<file path="config.mk">
export PLATFORM = ihp-sg13g2
export DESIGN_NAME = button_scheduler_flat
export DESIGN_NICKNAME = d
export VERILOG_FILES = /design/src/rtl/btn_pkg.sv /design/src/rtl/button_scheduler_if.sv /design/src/rtl/btn_sync.sv /design/src/rtl/button_scheduler.sv /design/src/flat_wrapper.sv
export SDC_FILE = /design/constraint.sdc
export NUM_CORES = 1
export LEC_CHECK = 0
export BUFFER_PORTS_ARGS = -buffer_cell sg13g2_buf_2
export CAP_MARGIN = 20
export CORE_MARGIN = 18
export CORE_UTILIZATION = 31
export CTS_BUF_LIST = sg13g2_buf_4
export CTS_CLUSTER_SIZE = 6
export DETAILED_ROUTE_END_ITERATION = 10
export GPL_TIMING_DRIVEN = 0
export PLACE_DENSITY = 0.5
export SETUP_SLACK_MARGIN = 0.5
export SLEW_MARGIN = 20
export SYNTH_ARGS = -nofsm -noshare
export SYNTH_HDL_FRONTEND = slang
export SYNTH_SLANG_ARGS = --single-unit
</file>
<file path="constraint.sdc">
create_clock -name clk -period 1.73 [get_ports clk]
set_input_delay 0.173 -clock clk [delete_from_list [all_inputs] [get_ports clk]]
set_output_delay 0.173 -clock clk [all_outputs]
set_load 0.03 [all_outputs]
</file>
<file path="src/rtl/btn_pkg.sv">
// Shared button-scheduler types and button-index constants for cmdId consumers.
package btn_pkg;

    typedef enum logic [1:0] {IDLE, PRESENT, LOCKOUT, HOLD} state_t;

    localparam int BTN_C = 0;
    localparam int BTN_U = 1;
    localparam int BTN_L = 2;
    localparam int BTN_R = 3;
    localparam int BTN_D = 4;

    function automatic int id_w(input int n);
        return (n > 1) ? $clog2(n) : 1;
    endfunction

endpackage

</file>
<file path="src/rtl/button_scheduler_if.sv">
// Command handshake between the button scheduler and the sort/display engine.
interface button_scheduler_if #(
    parameter int NUM_BTNS = 5
);
    localparam int ID_W = btn_pkg::id_w(NUM_BTNS);

    logic            cmdValid;
    logic            cmdReady;
    logic [ID_W-1:0] cmdId;

    modport master (output cmdValid, output cmdId, input cmdReady);
    modport slave  (input cmdValid, input cmdId, output cmdReady);
endinterface

</file>
<file path="src/rtl/btn_sync.sv">
// Parameterised-width two-flop synchroniser for asynchronous button levels.
module btn_sync #(
    parameter int WIDTH = 5
) (
    input  logic             clk,
    input  logic             reset,
    input  logic [WIDTH-1:0] i_d,
    output logic [WIDTH-1:0] o_q
);
    logic [WIDTH-1:0] r_meta;
    logic [WIDTH-1:0] r_sync;

    always_ff @(posedge clk or posedge reset) begin
        if (reset) begin
            r_meta <= '0;
            r_sync <= '0;
        end else begin
            r_meta <= i_d;
            r_sync <= r_meta;
        end
    end

    assign o_q = r_sync;
endmodule

</file>
<file path="src/rtl/button_scheduler.sv">
// Turns synchronised button presses into one prioritised command each, with a
// shared lockout counter and optional auto-repeat while the button is held.
module button_scheduler
    import btn_pkg::*;
#(
    parameter int NUM_BTNS      = 5,
    parameter int LOCKOUT_COUNT = 20000000,
    parameter int REPEAT_COUNT  = 0
) (
    input  logic                clk,
    input  logic                reset,
    input  logic [NUM_BTNS-1:0] btn,
    button_scheduler_if.master  cmd,
    output logic                busy,
    output logic                cmdDropped
);
    localparam int          ID_W      = id_w(NUM_BTNS);
    localparam logic [31:0] LOCK_LAST = 32'(LOCKOUT_COUNT - 1);
    localparam logic [31:0] REP_LAST  = (REPEAT_COUNT > 0) ? 32'(REPEAT_COUNT - 1) : 32'd0;

    logic [NUM_BTNS-1:0] w_sync;
    logic [NUM_BTNS-1:0] r_prev;
    logic [NUM_BTNS-1:0] w_others;
    logic [NUM_BTNS-1:0] w_rise;
    state_t              r_state, w_next;
    logic [31:0]         r_cnt, w_cnt_next;
    logic [ID_W-1:0]     r_id, w_id_next, w_prio;
    logic                r_dropped;

    btn_sync #(.WIDTH(NUM_BTNS)) u_sync (
        .clk   (clk),
        .reset (reset),
        .i_d   (btn),
        .o_q   (w_sync)
    );

    // Scan from the top down so the lowest set index is the last one written.
    always_comb begin
        w_prio = '0;
        for (int i = NUM_BTNS - 1; i >= 0; i--) begin
            if (w_sync[i]) w_prio = ID_W'(i);
        end
    end

    always_comb begin
        w_others = '0;
        for (int i = 0; i < NUM_BTNS; i++) begin
            w_others[i] = (ID_W'(i) != r_id);
        end
    end

    assign w_rise = w_sync & ~r_prev & w_others;

    always_comb begin
        w_next     = r_state;
        w_cnt_next = r_cnt;
        w_id_next  = r_id;
        case (r_state)
            IDLE: begin
                w_cnt_next = '0;
                if (|w_sync) begin
                    w_next    = PRESENT;
                    w_id_next = w_prio;
                end
            end
            PRESENT: begin
                if (cmd.cmdReady) begin
                    w_next     = LOCKOUT;
                    w_cnt_next = '0;
                end
            end
            LOCKOUT: begin
                if (r_cnt == LOCK_LAST) begin
                    w_next     = HOLD;
                    w_cnt_next = '0;
                end else begin
                    w_cnt_next = r_cnt + 32'd1;
                end
            end
            HOLD: begin
                if (!w_sync[r_id]) begin
                    w_next     = IDLE;
                    w_cnt_next = '0;
                end else if (REPEAT_COUNT > 0) begin
                    if (r_cnt == REP_LAST) begin
                        w_next     = PRESENT;
                        w_cnt_next = '0;
                    end else begin
                        w_cnt_next = r_cnt + 32'd1;
                    end
                end
            end
            default: w_next = IDLE;
        endcase
    end

    always_ff @(posedge clk or posedge reset) begin
        if (reset) begin
            r_state   <= IDLE;
            r_cnt     <= '0;
            r_id      <= '0;
            r_prev    <= '0;
            r_dropped <= 1'b0;
        end else begin
            r_state   <= w_next;
            r_cnt     <= w_cnt_next;
            r_id      <= w_id_next;
            r_prev    <= w_sync;
            // Rising edges seen in IDLE are consumed by arbitration, not dropped.
            r_dropped <= (r_state != IDLE) && (|w_rise);
        end
    end

    assign cmd.cmdValid = (r_state == PRESENT);
    assign cmd.cmdId    = r_id;
    assign busy         = (r_state != IDLE);
    assign cmdDropped   = r_dropped;
endmodule

</file>
<file path="src/flat_wrapper.sv">
// flat-port wrapper written by rule: the top's interface ports become plain ports
module button_scheduler_flat import btn_pkg::*;
#(
    parameter int NUM_BTNS      = 5,
    parameter int LOCKOUT_COUNT = 20000000,
    parameter int REPEAT_COUNT  = 0
)
  (clk, reset, btn, busy, cmdDropped, cmd_cmdValid, cmd_cmdId, cmd_cmdReady);
  button_scheduler_if #(.NUM_BTNS(NUM_BTNS)) cmd_i ();
  input  logic clk;
  input  logic reset;
  input  logic [NUM_BTNS-1:0] btn;
  output logic busy;
  output logic cmdDropped;
  output wire logic [$bits(cmd_i.cmdValid)-1:0] cmd_cmdValid;
  output wire logic [$bits(cmd_i.cmdId)-1:0] cmd_cmdId;
  input wire logic [$bits(cmd_i.cmdReady)-1:0] cmd_cmdReady;
  assign cmd_cmdValid = cmd_i.cmdValid;
  assign cmd_cmdId = cmd_i.cmdId;
  assign cmd_i.cmdReady = cmd_cmdReady;
  button_scheduler #(.NUM_BTNS(NUM_BTNS), .LOCKOUT_COUNT(LOCKOUT_COUNT), .REPEAT_COUNT(REPEAT_COUNT)) u_core (.clk(clk), .reset(reset), .btn(btn), .cmd(cmd_i), .busy(busy), .cmdDropped(cmdDropped));
endmodule
</file>
Word level (Yosys, flattened, before mapping)
Cells that the tools add are included.

Register bits after elaboration: 53. Output and inout port bits: 6.

Add/sub/neg operators: 1. $lt $le $gt $ge: 1. Equality and inequality tests: 12. Mux-type cells: 16. Bitwise operators: 3. Reductions and logical operators: 9.

Operator list (number): 32-bit case mux with 4 select lines (1); 32-bit 2-to-1 mux (3); 32-bit by 1-bit adder with 32-bit output, second input constant (1); 32-bit by 25-bit == test with 1-bit output, second input constant (1); 3-bit 2-to-1 mux (5); 5-bit AND (2); 5-bit OR reduction (2); 2-bit 2-to-1 mux (4); 2-bit case mux with 4 select lines (1); 2-bit by 1-bit inequality test with 1-bit output, second input constant (3); 2-bit by 3-bit inequality test with 1-bit output, first input constant (2); 5-bit inverter (1); 2-bit == test, second input constant (2); 3-bit by 4-bit less-than comparator with 1-bit output, second input constant (1); 2-bit AND reduction (2); 4-bit AND reduction (1); 1-bit binary-select mux with 3-bit select (1); 1-bit by 3-bit inequality test with 1-bit output, first input constant (1); 3-bit inequality test, first input constant (1); 3-bit nonzero test (1); 2-bit by 1-bit == test with 1-bit output, second input constant (1); 2-bit logical NOT (1); 2-bit inequality test, second input constant (1); 2-bit nonzero test (1); 2 further kinds (2).

Depth between registers and ports, before layout
Gate-level depths: netlist of run 1.

Depth after elaboration: 5. Gate-level depth with buffers: 8. Mapped depth without buffers: 5.

Modules after synthesis
A second synthesis of run 1 with hierarchy kept.

Cells, all modules: 334. Area total of the unflattened synthesis: 5301.3 um^2.

By module, submodules not included: button_scheduler (times used 1, cells an instance 323, area an instance 4804.1 um^2); btn_sync (times used 1, cells an instance 11, area an instance 497.1 um^2).

Least setup slack after synthesis of run 1
Ideal clock, no wire load.

Path type: register -> register. Start: register u_core.r_cnt[0]. End: register u_core.r_cnt[31]. Library setup time: 0.119 ns. Data arrival time: 1.195 ns. Slack: 0.416 ns. Cell stages (with the launch flop): 7. Path buffers: 1. Clock period less this slack: 1.314 ns. Cell sequence: dfrbpq_1 and4_1 buf_8 nand4_1 nor4_1 mux2_1 a21o_1.

Cells in the longest elaborated chain, start to end: 3.

Ends and longest elaborated chain: start: declaration (RTL line button_scheduler.sv:26) `logic [31:0] r_cnt, w_cnt_next;`; start signal: assignment (RTL line button_scheduler.sv:106) `r_cnt <= w_cnt_next;`; 32-bit by 1-bit adder with 32-bit output / 32-bit by 25-bit == test with 1-bit output (equally long branches) (RTL line button_scheduler.sv:77, button_scheduler.sv:73); 32-bit 2-to-1 mux * (RTL line button_scheduler.sv:73) `if (r_cnt == LOCK_LAST) begin`; 32-bit case mux with 4 select lines * (RTL line button_scheduler.sv:58) `case (r_state)`.

Every way passes the cells marked *; elsewhere a longest branch is shown, timed or not. A chain may end at the register's enable or synchronous reset.

Worst setup path after layout of run 1
Start: register u_core.r_cnt[1]. End: register u_core.r_cnt[19].

The elaborated chain is that of the path after synthesis.

==> results of run 1 <==
==> flip-flops by register name, summed over array words and instances (netlist names) <==
register              count
u_core.r_state            2
u_core.u_sync.o_q         5
u_core.cmd.cmdId          3
u_core.cmdDropped         1
u_core.r_prev             5
u_core.u_sync.r_meta      5
u_core.r_cnt             32
==> metal layers <==
layer / global-route usage [%] / routed length [µm] / vias to the layer above
Metal5: 0.06665 / 0 / -
Metal4: 0.3570 / 629 / 0
Metal3: 9.639 / 5295 / 94
Metal2: 13.92 / 5590 / 1242
Metal1: - / - / 1381
==> repair_timing <==
action                                 in CTS  in global routing
hold buffers                                0                  5
setup buffers                              35                 14
endpoints found under the hold margin       0                  5
resized for setup                          50                 36
cloned                                      0                  0
setup endpoints to repair                  32                 31
pin swaps                                  21                 27
==> final cells by class <==
type	count	area share (%)
Sequential cell	53	41.38
Multi-Input combinational cell	222	37.46
Timing Repair Buffer	87	14.07
Buffer	15	2.950
Clock buffer	9	2.042
Inverter	21	1.843
Clock inverter	3	0.2552
==> critical path, cell delays in order, from the launching register on <==
cell and delay [ps]:
dfrbpq_2 200, and4_1 180, buf_8 90, nand4_1 190, buf_2 140, buf_8 80, nor3_2 80, mux2_1 180
a21o_1 100
==> cell usage in the layout (no fill, tap or decap), drive strengths merged, types with 10 or more instances in the layout <==
cell	count
inv	24
buf	106
a22oi	10
nor4	13
dfrbpq	53
nand4	21
nand3	32
a21o	16
nor2	16
o21ai	28
nand2	16
==> power by group through the flow <==
stage | registers (mW) | clock network, mW | logic, mW
6_report | 1.84 | 0.478 | 1.18
2_1_floorplan | 1.88 | 0 | 0.564
3_5_place_dp | 1.86 | 0 | 0.956
5_1_grt | 1.85 | 0.541 | 1.29
4_1_cts | 1.84 | 0.493 | 1.07
3_3_place_gp | 1.86 | 0 | 0.884
==> worst max path at each step <==
stage,cells past startpoint,from,slack [ps],to
after floorplan,6,u_core.r_cnt[0],440,u_core.r_cnt[31]
after global placement,6,u_core.r_state[1],130,u_core.r_cnt[16]
after detailed placement,8,u_core.r_state[1],-60,u_core.r_cnt[8]
after CTS,8,u_core.r_cnt[3],420,u_core.r_cnt[19]
after global routing,8,u_core.r_cnt[1],350,u_core.r_cnt[19]
final,8,u_core.r_cnt[1],380,u_core.r_cnt[19]
==> stage by stage <==
| stage | power [mW] | std cells | cell area [µm²] | setup TNS [ps] | hold slack [ps] |
|---|---|---|---|---|---|
| floorplan | 2.440 | 311 | 5151 | 0 | 183.6 |
| global placement | 2.741 | 324 | 5269 | 0 | 184.8 |
| detailed placement | 2.812 | 344 | 5414 | -401.8 | 185.0 |
| CTS | 3.400 | 391 | 6020 | 0 | 6.407 |
| global route | 3.682 | 410 | 6398 | 0 | 196.8 |
| finish | 3.499 | 410 | 6398 | 0 | 192.0 |
==> kinds of logic after synthesis <==
kind of cell / after synthesis / synth area share, %
DFF: 53 / 50.60
xor gates and xnor gates: 2 / 0.5658
buffers and inverters: 36 / 4.703
and+or+nand+nor: 150 / 28.75
muxes: 8 / 2.829
AOI/OAI and AO/OA: 62 / 12.55
==> flow_summary.toml, run 1 <==
[outcome]
status = "finished, final reports clean"

[power_and_ir_drop]
leakage_nw = 630.4
p_clk_share_pct = 13.7
internal_power_mw = 2.446
seq_power_share_pct = 52.7
combPwrFrac_pct = 33.6
p_per_area_nw_per_um2 = 547.0
p_switching_mw = 1.052
ir_drop_v = 0.009032
p_sw_share_pct = 30.07

[yosys]
ys_ff_latch = 53
ys_types = 29
ys_top_cells_by_area = "dfrbpq_1 51%, nand3_1 5.7%, o21ai_1 5.0%"
yosysTopAreaCell = "dfrbpq_1"
yosysTopAreaCellShare_pct = 50.60
yosysWarnings = 1
postSynthAreaPerCell_um2 = 16.50
yosysSeqAreaShare_pct = 50.60
yosys-top-cells-count = "53 x dfrbpq_1, 32 x nand3_1, 28 x o21ai_1"
synth_area_um2 = 5131
syn_nets = 319
yosys.cell_count.top_type = "dfrbpq_1"
synth_cells = 311
ys.flop_type = "dfrbpq_1"

[routing]
drt-wirelength-per-cell_um = 28.09
vias = 2717
drtIter0Drc = 155
drt_first_pass_iters = 4
viasPerCell = 6.627
antenna_left = 0
drcViolationCount = 0
wirelength_um = 11520

[timing]
max_freq_mhz = 743.5
setup_ws_ps = 385.0
worst_pin_slew_ps = 295.1
timing.final.crit_period_ps = 1345
post-route-period-util_pct = 77.75
max-slew-margin-rel_pct = 88.23
clock_skew_ps = 8.149
drv_fanout = 0
drv_slew = 0
setup_violations = 0
rsz0062_at_grt = "true"
final-hold-violation-count = 0

[cts]
clk_pin_slew_ps = 50
cts_tree = "built"
clk_latency_ps = 240
cts_buffers = 9
cts.sinks = 53
max-clock-path-buffers = 2
root_buffer = "buf_4"
cts.htree.levels = 3

[placed_design]
port_buffers = 13
pre_cts_ws_ps = -62.53
routabilityCongestion = 0.4544
dp_hpwl_um = 7703

[final_layout]
multiInputGateArea_um2 = 2397
final_util_pct = 40.02
antenna_cells = 0
n_fill_cell = 1014
area_delta_synth_final_pct = 24.68
drive_gt1_share_pct = 25.61
register_area_um2 = 2647
nets = 417

[min_path]
hold_class = "flop to flop"
holdPathStages = 0
hold_start = "u_core.u_sync.r_meta[1]"
holdPathEnd = "u_core.u_sync.o_q[1]"

[critical_path]
cp_max_fo = 4
cp.required_ps = 1850
cp-start-kind = "flop"
rr_startpoint = "u_core.r_cnt[1]"
crit_arrival_ps = 1470
ff2ff_path_depth = 8
r2r_setup_slack_ps = 380
r2r-end = "u_core.r_cnt[19]"
endpoint_kind = "flop"
path_class = "flop to flop"

[floorplan]
start_util_pct = 32.10
coreArea_um2 = 15990
fp.dieH_um = 164.7
die_w_um = 164.7
design.die.area_um2 = 27110
tap_cells = 0
row_count = 33
io_pins = 14

[global_routing]
grt_usage_pct = 5.875
antenna_found_initial = 0
grt_pass1_vias = 2653
grt_max_degree = 9
grt_pass1_wl_um = 17450
overflow = 0

[job]
maxCapViolCount = 0
(Power assumes the default switching activity.)
==> run 2: changes to the inputs <==
- PLACE_DENSITY: 0.5 -> 0.51
- clock period: 1.73 -> 1.1 ns (I/O delays scaled with it)
==> run 2 against run 1 <==
  * The flow now finishes with violations (negative setup slack)
  * Die area is the same
  * Register-to-register slack got worse by 600 ps
  * Maximum frequency grew 2.6%
  * Sequential power increased by 58%
  * Core utilization grew 5.4 points
  * Combinational power is 140% higher
  * Wire length up 10%
  * Flip-flop and latch count unchanged
  * Count of clock-buffer cells in the layout did not move
  * Largest cell class unchanged
  * Highest routed layer is now Metal5
==> flow_summary.toml, run 2 (synthesis gave the netlist of run 1 again) <==
[outcome]
status = "complete, but fails checks"
violations = "negative setup slack"

[cts]
root_buffer = "buf_4"
clk_pin_slew_ps = 50
clk_latency_ps = 240
cts_buffers = 9
max-clock-path-buffers = 2
cts.htree.levels = 3
cts.sinks = 53
cts_tree = "built"

[timing]
drv_slew = 0
worst_pin_slew_ps = 267.1
timing.final.crit_period_ps = 1311
max-slew-margin-rel_pct = 89.35
setup_tns_ps = -3291
hold_slack_ps = 164.7
final-hold-violation-count = 0
clock_skew_ps = 8.540
post-route-period-util_pct = 119.2
setup_violations = 32
rsz0062_at_grt = "true"
setup_ws_ps = -211.0
max_freq_mhz = 762.8
drv_fanout = 0

[routing]
vias = 2906
drtIter0Drc = 162
drcViolationCount = 0
wl_metal4_um = 919
viasPerCell = 6.560
dr.max_layer_used = "Metal5"
dr_wl_metal3_um = 5318
metal2Wirelength_um = 6461
wirelength_um = 12710
drt_first_pass_iters = 4
antenna_left = 0
drt-wirelength-per-cell_um = 28.70

[critical_path]
crit_path_max_incr_delay_ps = 190
critical_path_depth = 8
cp-start-kind = "flop"
cpMostUsedCell = "buf_8"
rr_startpoint = "u_core.r_cnt[3]"
path_class = "flop to flop"
path_buf_inv = 3
crit_arrival_ps = 1440
endpoint_kind = "flop"
slowest_stage = "dfrbpq_2"
cp_cell_sequence = "and4_1 > buf_8 > buf_8 > nand4_1 > buf_2 > nor4_2 > mux2_1 > a21o_1"
crit_start = "u_core.r_cnt[3]"
cp.required_ps = 1220
cpLargestDelayFamily = "simple AND/OR/NAND/NOR gates"
ff2ff_path_depth = 8
cp_max_fo = 5

[final_layout]
regMostFlops = "u_core.r_cnt"
area_delta_synth_final_pct = 41.58
n_fill_cell = 961
final_common_cell = "buf_1"
largest_register_ff_count = 32
drive_gt1_share_pct = 34.99
antenna_cells = 0
layout_common_cells = "52 x buf_1, 34 x dfrbpq_2, 33 x buf_2"
nets = 446

[placed_design]
routabilityCongestion = 0.4495
port_buffers = 13
dp_hpwl_um = 8071

[min_path]
hold_start = "cmd_cmdReady"
holdPathStages = 4
hold_class = "input pin to flop"

[floorplan]
coreArea_um2 = 15990
fp.dieH_um = 164.7
tap_cells = 0
start_util_pct = 32.10
row_count = 33
design.die.area_um2 = 27110
die_w_um = 164.7
io_pins = 14

[global_routing]
grt_pass1_wl_um = 19760
grt_pass1_vias = 2950
antenna_found_initial = 0
overflow = 0
grt_max_degree = 9
grt_usage_pct = 6.474

[power_and_ir_drop]
ir_drop_v = 0.01241
leakage_nw = 596.2
p_per_area_nw_per_um2 = 901.1

[job]
maxCapViolCount = 0
-- run 2: metrics by stage --
step	cell area [µm²]	power (mW)	instances	util, %	setup slack, ps
2_1_floorplan	5329	4.017	311	-	-151.3
3_3_place_gp	5447	4.472	324	34.07	-484.5
3_5_place_dp	5599	4.609	345	35.02	-622.5
4_1_cts	6965	6.307	430	43.57	-224.7
5_1_grt	7265	6.834	443	45.44	-276.0
6_report	7265	6.546	443	45.44	-211.0
-- run 2: cell type report --
type	count	area [µm²]	area share, %
buffer	15	241.3	3.322
inverter	21	148.8	2.048
multi-input combinational	222	2497	34.37
sequential	53	2658	36.59
timing repair buffer	116	1551	21.35
clock inverter	7	38.10	0.5245
clock buffer	9	130.6	1.798
-- run 2: timing repair --
action                                 CTS  global route
setup endpoints to repair               65            48
endpoints found under the hold margin    5             0
pin swaps                               46            19
setup buffers                           64            13
hold buffers                             5             0
resized for setup                      116            30
-- run 2: metal layers --
layer / track usage [%] / vias up
Metal3: 9.889 / 126
Metal4: 0.2720 / 2
Metal1: - / 1450
Metal5: 0 / -
Metal2: 16.51 / 1328
-- run 2: path summary, 6_finish.rpt --
| check | end | slack (ps) |
|---|---|---|
| max | u_core.r_cnt[30] | -210 |
| min | u_core.r_state[1] | 160 |
| min in group asynchronous | u_core.r_state[0] | 200 |
| max reg2reg | u_core.r_cnt[30] | -210 |
| max in group asynchronous | u_core.r_prev[4] | 550 |
| min reg2reg | u_core.u_sync.o_q[4] | 200 |
-- run 2: worst reg2reg max path, stage delays in order (launching register included) --
cell	delay (ps)
dfrbpq_2	190
and4_1	180
buf_8	90
buf_8	60
nand4_1	160
buf_2	140
nor4_2	100
mux2_1	180
a21o_1	100
-- run 2: where the power goes --
group,internal [mW],switching (mW)
registers,2.82,0.0983
logic,1.48,1.36
clock network,0.322,0.464
==> run 3: changes to the inputs <==
- SYNTH_HIERARCHICAL: unset -> 1
==> run 3 against run 2 <==
  * The flow still finishes with violations (negative setup slack)
  * Synthesized cell count increased by 7.4%
  * Sequential power about the same
  * Area after synthesis increased by 3.3%
  * Largest cell class unchanged
==> flow_summary.toml, run 3 <==
[final_layout]
nets = 450
final_common_cell = "buf_1"
n_fill_cell = 1037
fin_cells = 447
area_delta_synth_final_pct = 36.24
largest_register_ff_count = 32
regMostFlops = "u_core/r_cnt"
drive_gt1_share_pct = 32.89
layout_common_cells = "43 x buf_1, 40 x nand3_1, 35 x inv_1"
antenna_cells = 0

[timing]
worst_pin_slew_ps = 240.2
drv_fanout = 0
setup_tns_ps = -5403
post-route-period-util_pct = 121.5
clock_skew_ps = 13.43
setup_violations = 34
timing.final.crit_period_ps = 1336
drv_slew = 0
max-slew-margin-rel_pct = 90.42
setup_ws_ps = -236.4
rsz0062_at_grt = "true"
max_freq_mhz = 748.3
final-hold-violation-count = 0

[cts]
cts_tree = "built"
cts.sinks = 53
max-clock-path-buffers = 2
clk_latency_ps = 250
cts_buffers = 9
root_buffer = "buf_4"
clk_pin_slew_ps = 50
cts.htree.levels = 3

[floorplan]
row_count = 34
io_pins = 14
design.die.area_um2 = 27810
start_util_pct = 31.71
fp.dieH_um = 166.8
coreArea_um2 = 16720
die_w_um = 166.8
tap_cells = 0

[yosys]
yosysTopAreaCellShare_pct = 48.98
ys.flop_type = "dfrbpq_1"
yosys.cell_count.top_type = "dfrbpq_1"
yosysTopAreaCell = "dfrbpq_1"
yosys-top-cells-count = "53 x dfrbpq_1, 40 x nand3_1, 31 x inv_1"
ys_types = 32
yosysWarnings = 5
synth_cells = 334
postSynthAreaPerCell_um2 = 15.87
synth_area_um2 = 5302
ys_top_cells_by_area = "dfrbpq_1 49%, nand3_1 6.8%, nand4_1 4.5%"
yosysSeqAreaShare_pct = 48.98
syn_nets = 342
ys_ff_latch = 53

[routing]
vias = 2917
antenna_left = 0
drcViolationCount = 0
drtIter0Drc = 145
viasPerCell = 6.526
drt_first_pass_iters = 4
drt-wirelength-per-cell_um = 27.34
wirelength_um = 12220

[global_routing]
overflow = 0
grt_pass1_wl_um = 19250
antenna_found_initial = 0
grt_pass1_vias = 2937
grt_usage_pct = 6.057
grt_max_degree = 9

[placed_design]
pre_cts_ws_ps = -607.6
port_buffers = 13
routabilityCongestion = 0.4449
dp_hpwl_um = 8191
placed_cells = 371

[power_and_ir_drop]
total_power_mw = 7.050
p_per_area_nw_per_um2 = 976.0
ir_drop_v = 0.02789
leakage_nw = 638.7

[outcome]
status = "complete, but fails checks"
violations = "negative setup slack"

[critical_path]
endpoint_kind = "flop"
path_class = "flop to flop"
rr_startpoint = "u_core/cmd.cmdId[0]"
crit_start = "u_core/cmd.cmdId[0]"
cp-start-kind = "flop"
crit_arrival_ps = 1460
cp.required_ps = 1230
cp_max_fo = 8

[min_path]
hold_class = "input pin to async pin"

[job]
maxCapViolCount = 0
run 3: cell type report:
class	instances	area, µm²	area share, %
sequential	53	2642	36.57
multi-input combinational	231	2573	35.62
timing repair buffer	97	1334	18.46
buffer	18	313.9	4.346
inverter	32	192.3	2.663
clock buffer	9	130.6	1.809
clock inverter	7	38.10	0.5275
run 3: through the flow:
stage                     hold WS, ps  area [µm²]  util [%]
after CTS                       88.58        6987     41.80
after global placement          185.1        5597     33.48
after floorplan                 142.2        5479         -
after detailed placement        184.1        5772     34.52
after global routing            77.46        7223     43.21
final                           102.7        7223     43.21
run 3: repair_timing:
| action | in CTS | in global routing |
|---|---|---|
| hold buffers | 5 | 0 |
| resized for setup | 104 | 26 |
| endpoints found under the hold margin | 5 | 0 |
| setup endpoints to repair | 68 | 50 |
| pin swaps | 40 | 21 |
| setup buffers | 49 | 6 |
run 3: critical path, cell delays in order (launching register included):
cell and delay (ps):
dfrbpq_2 220, buf_8 80, mux2_1 150, mux2_1 140, a221oi_1 220, buf_2 160
buf_8 100, nor3_2 40, mux2_1 120
run 3: where the power goes:
part	internal [mW]	switching (mW)
registers	2.83	0.116
logic	1.79	1.52
clock network	0.322	0.474
total	4.94	2.11
run 3: metal layers:
layer,track usage [%],up-vias,share of wire (%),routed length [µm]
Metal2,15.38,1358,53,6447
Metal4,0.2121,0,3.5,424
Metal5,0,-,0,0
Metal3,9.378,88,44,5347
Metal1,-,1471,-,-
run 3: kinds of logic (layout without fill, tap and decap cells):
family | after synthesis | count (layout) | synth area share (%)
simple gates | 155 | 155 | 28.24
compound gates | 64 | 64 | 12.45
flops | 53 | 53 | 48.98
buf+inv | 50 | 163 | 6.298
mux | 11 | 11 | 3.765
xor+xnor | 1 | 1 | 0.2738
run 3: worst paths after layout:
path,to,slack [ps],depth (start not counted)
hold reg to reg,u_core/u_sync/o_q[0],180,0
max in group asynchronous,u_core/cmd.cmdId[0],550,4
hold / removal,u_core/u_sync/o_q[4],100,2
setup reg to reg,u_core/r_cnt[26],-240,8
setup / recovery,u_core/r_cnt[26],-240,8
min in group clk,u_core/r_state[1],100,3
